==> src/rtl/reg_file.sv <==
// Register file with two combinational read ports and one write port.
// R0 reads as zero. Each read port forwards a same-cycle write.
module reg_rd_port #(
  parameter int DATA_W = 16,
  parameter int ADDR_W = 4,
  parameter int NREGS  = 1 << ADDR_W
) (
  input  logic [NREGS-1:0][DATA_W-1:0] regs,
  input  logic [ADDR_W-1:0]            addr,
  input  logic                         rst_n,
  input  logic                         wr_en,
  input  logic [ADDR_W-1:0]            dst_addr,
  input  logic [DATA_W-1:0]            wr_data,
  output logic [DATA_W-1:0]            data
);
  logic zero_sel;
  logic bypass;

  assign zero_sel = (addr == '0);
  // R0 is never forwarded, and nothing is forwarded while reset is held.
  assign bypass   = rst_n && wr_en && (dst_addr == addr) && !zero_sel;

  always_comb begin
    data = regs[addr];
    if (zero_sel)    data = '0;
    else if (bypass) data = wr_data;
  end
endmodule

module reg_file #(
  parameter int DATA_W = 16,
  parameter int ADDR_W = 4
) (
  input  logic              clk,
  input  logic              rst_n,
  input  logic [ADDR_W-1:0] src1_addr,
  input  logic [ADDR_W-1:0] src2_addr,
  output logic [DATA_W-1:0] src1_data,
  output logic [DATA_W-1:0] src2_data,
  input  logic              wr_en,
  input  logic [ADDR_W-1:0] dst_addr,
  input  logic [DATA_W-1:0] wr_data,
  output logic              err_r0_wr
);
  localparam int NREGS    = 1 << ADDR_W;
  localparam int NUM_PORTS = 2;

  logic [NREGS-1:0][DATA_W-1:0]     regs;
  logic [NUM_PORTS-1:0][ADDR_W-1:0] rd_addr;
  logic [NUM_PORTS-1:0][DATA_W-1:0] rd_data;

  // Reset wins over a concurrent write. R0 is never written.
  always_ff @(posedge clk) begin
    if (!rst_n) begin
      regs      <= '0;
      err_r0_wr <= 1'b0;
    end else begin
      if (wr_en && (dst_addr != '0)) regs[dst_addr] <= wr_data;
      err_r0_wr <= wr_en && (dst_addr == '0);
    end
  end

  assign rd_addr[0] = src1_addr;
  assign rd_addr[1] = src2_addr;

  genvar p;
  generate
    for (p = 0; p < NUM_PORTS; p++) begin : g_rd
      reg_rd_port #(.DATA_W(DATA_W), .ADDR_W(ADDR_W), .NREGS(NREGS)) u_rd (
        .regs     (regs),
        .addr     (rd_addr[p]),
        .rst_n    (rst_n),
        .wr_en    (wr_en),
        .dst_addr (dst_addr),
        .wr_data  (wr_data),
        .data     (rd_data[p])
      );
    end
  endgenerate

  assign src1_data = rd_data[0];
  assign src2_data = rd_data[1];
endmodule

==> config.mk <==
export PLATFORM = ihp-sg13g2
export DESIGN_NAME = reg_file
export DESIGN_NICKNAME = d
export VERILOG_FILES = /design/src/rtl/reg_file.sv
export SDC_FILE = /design/constraint.sdc
export NUM_CORES = 1
export LEC_CHECK = 0
export BUFFER_PORTS_ARGS = -buffer_cell sg13g2_buf_2
export CORE_MARGIN = 20
export CORE_UTILIZATION = 56
export CTS_CLUSTER_SIZE = 4
export DETAILED_ROUTE_END_ITERATION = 6
export PLACE_DENSITY = 0.78
export SYNTH_ARGS = -nofsm -noshare
export SYNTH_HDL_FRONTEND = slang
export SYNTH_SLANG_ARGS = --single-unit
==> constraint.sdc <==
create_clock -name clk -period 1.1 [get_ports clk]
set_clock_uncertainty 0.1 [all_clocks]
set_input_delay 0.11 -clock clk [delete_from_list [all_inputs] [get_ports clk]]
set_output_delay 0.11 -clock clk [all_outputs]
set_load 0.02 [all_outputs]
==> results.toml <==
[global_routing]
globalRouteOverflowTotal = 0
metal3_global_route_usage_pct = 20.7
groute.layer.metal4.usage_pct = 1.48
antenna_found_initial = 0
grt_pass1_wl_um = 108000
global_route.usage.metal2_pct = 34.5
grt_most_used_layer = "Metal2"
grt_pass1_vias = 13400
grt_start_max_net_pins = 17
global_route.usage.total_pct = 13.7

[pwr]
clock_power_share_pct = 50.4
power.share.combinational_pct = 7.5
total_power_after_layout_mw = 28.8
netSwitchingPower_mw = 5.14
internal_power_mw = 23.7
power_leakage_nw = 1120
vdd_ir_drop_max_uv = 23800
seq_power_share_pct = 42.0
power_density_nw_per_um2 = 782
sw_frac_of_total_pct = 17.8

[setup_path]
worst_ep_required_time_ps = 890
startpoint_type = "flip-flop"
endpoint_kind = "output port"
crit_fanout = 3
cp_data_arrival_time_ps = 1330
worstSetupPathType = "flip-flop to output port"

[finish]
num-fill-cells = 1819
antenna_cells_inserted = 0
drive_above_1_share_pct = 22.4
finalNetCount = 2100
fin_area_sq_um = 36800
post-route-util_pct = 75.3
area_growth_syn_to_layout_pct = 31.5

[floorplanning]
die_width_um = 264
tap-cell-count = 0
initial_core_util_pct = 57.3
die-height_um = 264
core_sq_um = 48900
ios = 64
floorplan.rows = 58
fp.dieArea_sq_um = 69500

[route]
count_of_vias_placed_by_the_detailed_router = 13600
remaining_drc_errors = 0
drt_wl_total_um = 74000
drtIter0Drc = 1169
wl_per_cell_um = 35.7
via_per_instance_ratio = 6.58
drtAntennaViolNets = 0
drt_first_pass_iters = 5

[synth]
synth.distinct_cells = 37
post-synth-top-area-cell = "sg13g2_dfrbpq_1"
synthCells = 1465
post_synthesis_sequential_element_count = 241
yosysSeqAreaShare_pct = 42.1
synth.yosys.warnings = 1
synthesis.area_per_instance_sq_um = 19.1
synth_commonest_cells = "sg13g2_mux2_1 (340), sg13g2_and2_1 (248), sg13g2_dfrbpq_1 (241)"
syn_area_sq_um = 28000
synth_top_cell_area_share_pct = 42.1
post-synth-top-count-cell = "sg13g2_mux2_1"
synth.top_cells.by_area = "sg13g2_dfrbpq_1 (42%), sg13g2_mux2_1 (22%), sg13g2_and2_1 (8.0%), sg13g2_mux4_1 (6.3%), sg13g2_buf_8 (2.9%)"
synth_flop_cell = "sg13g2_dfrbpq_1"

[timing]
post-route-period-util_pct = 140
final_hold_slack_ps = 29.8
maxSlewHeadroom_pct = 87.6
setup_repair_after_global_routing_missed_its_margin = "true"
setup_viol = 32
drv_fanout = 1
total_count_of_hold_check_failures_in_the_final_report = 0
fin_ws_ps = -438
tightest_slew_ps = 310
final-max-slew-violation-count = 0
clock.fmax_ghz = 0.650
period_needed_ps = 1540

[placement]
placed_area_sq_um = 32100
gp_routability_congestion = 0.525
hpwl_um = 51600
portBuffers = 63

[cts]
ctsHtreeMaxLevel = 4
numCtsBuffers = 78
insertion_delay_ps = 390
cts_tree = "built"
cts.root.buffer_cell = "sg13g2_buf_8"
cts-root-to-sink-buffers = 3
cts.clk_slew.worst_paths_ps = 20
clock_sink_count = 241

[worst_hold_path]
hold_path_class = "input pin to flip-flop"

[flow_run]
max_cap_viol_count = 0

[run_status]
failed_checks = "fanout limit, setup timing"
status = "complete, but fails checks"
kinds of logic after synthesis:
family          synth area share (%)
other cells                   0.0259
buf+inv                         8.07
flops                           42.1
xor+xnor                       0.363
mux                             28.3
compound gates                  6.91
simple gates                    14.2
through the flow:
stage	instances	worst slack [ps]	TNS, ps
after floorplan	1705	-64.5	-754
after global placement	1936	-427	-60240
after detailed placement	1937	-590	-67360
after CTS	2063	-466	-12610
after global routing	2072	-540	-15060
final	2072	-438	-12280
final timing paths:
kind                        to  cells past startpoint  slack (ps)       start
hold reg to reg      regs[233]                      2         300   regs[233]
setup reg to reg     regs[242]                      5         280   regs[242]
setup / recovery  src2_data[4]                      6        -440    regs[52]
hold / removal       regs[227]                      4          30  wr_data[3]
power groups by stage:
stage	sequential, mW	clock [mW]	combinational, mW
floorplan	12.1	0	1.33
CTS	12.1	14.5	2.09
finish	12.1	14.5	2.17
detailed placement	12.2	0	1.98
global route	12.1	14.9	2.30
global placement	12.2	0	1.95
state kept, by name, indices dropped and copies added (netlist names):
| signal | count |
|---|---|
| err_r0_wr | 1 |
| regs | 240 |
worst max-delay path, cell delays in order (launching register included):
cell and delay [ps]:
sg13g2_dfrbpq_2 190, sg13g2_mux2_1 130, sg13g2_a22oi_1 80, sg13g2_nand4_1 160
sg13g2_o21ai_1 110, sg13g2_a21oi_2 140, sg13g2_buf_8 110
area by class of cell:
type | instances | area (sq um) | area share, %
sequential | 241 | 12000 | 32.5
clock buffer | 81 | 3650 | 9.91
timing repair buffer | 457 | 5170 | 14.0
clock inverter | 2 | 12.7 | 0.0345
multi-input combinational | 1025 | 14200 | 38.4
inverter | 25 | 140 | 0.379
tie | 241 | 1750 | 4.75
metal layers:
layer / wire (um) / vias up
Metal1: - / 6365
Metal2: 35900 / 6386
Metal3: 30900 / 876
Metal4: 7030 / 6
Metal5: 68 / -
placed cells by master (no fill, tap or decap), drive strengths merged, types with 18 or more instances in the layout:
master,count
a221oi,39
a22oi,46
and2,248
buf,521
dfrbpq,241
inv,27
mux2,340
mux4,46
nand2,34
nand2b,27
nand3,18
nor2,68
o21ai,79
tiehi,241
what timing repair did:
item                                    4_1_cts  5_1_grt
cloned                                        0        0
pin swaps                                    69       50
setup buffers                                26        9
endpoints found under the hold margin        46        0
hold buffers                                 17        0
resized for setup                           100       53
endpoints found under the setup margin       32       38
Note: power is estimated with default switching activity, not from simulation.
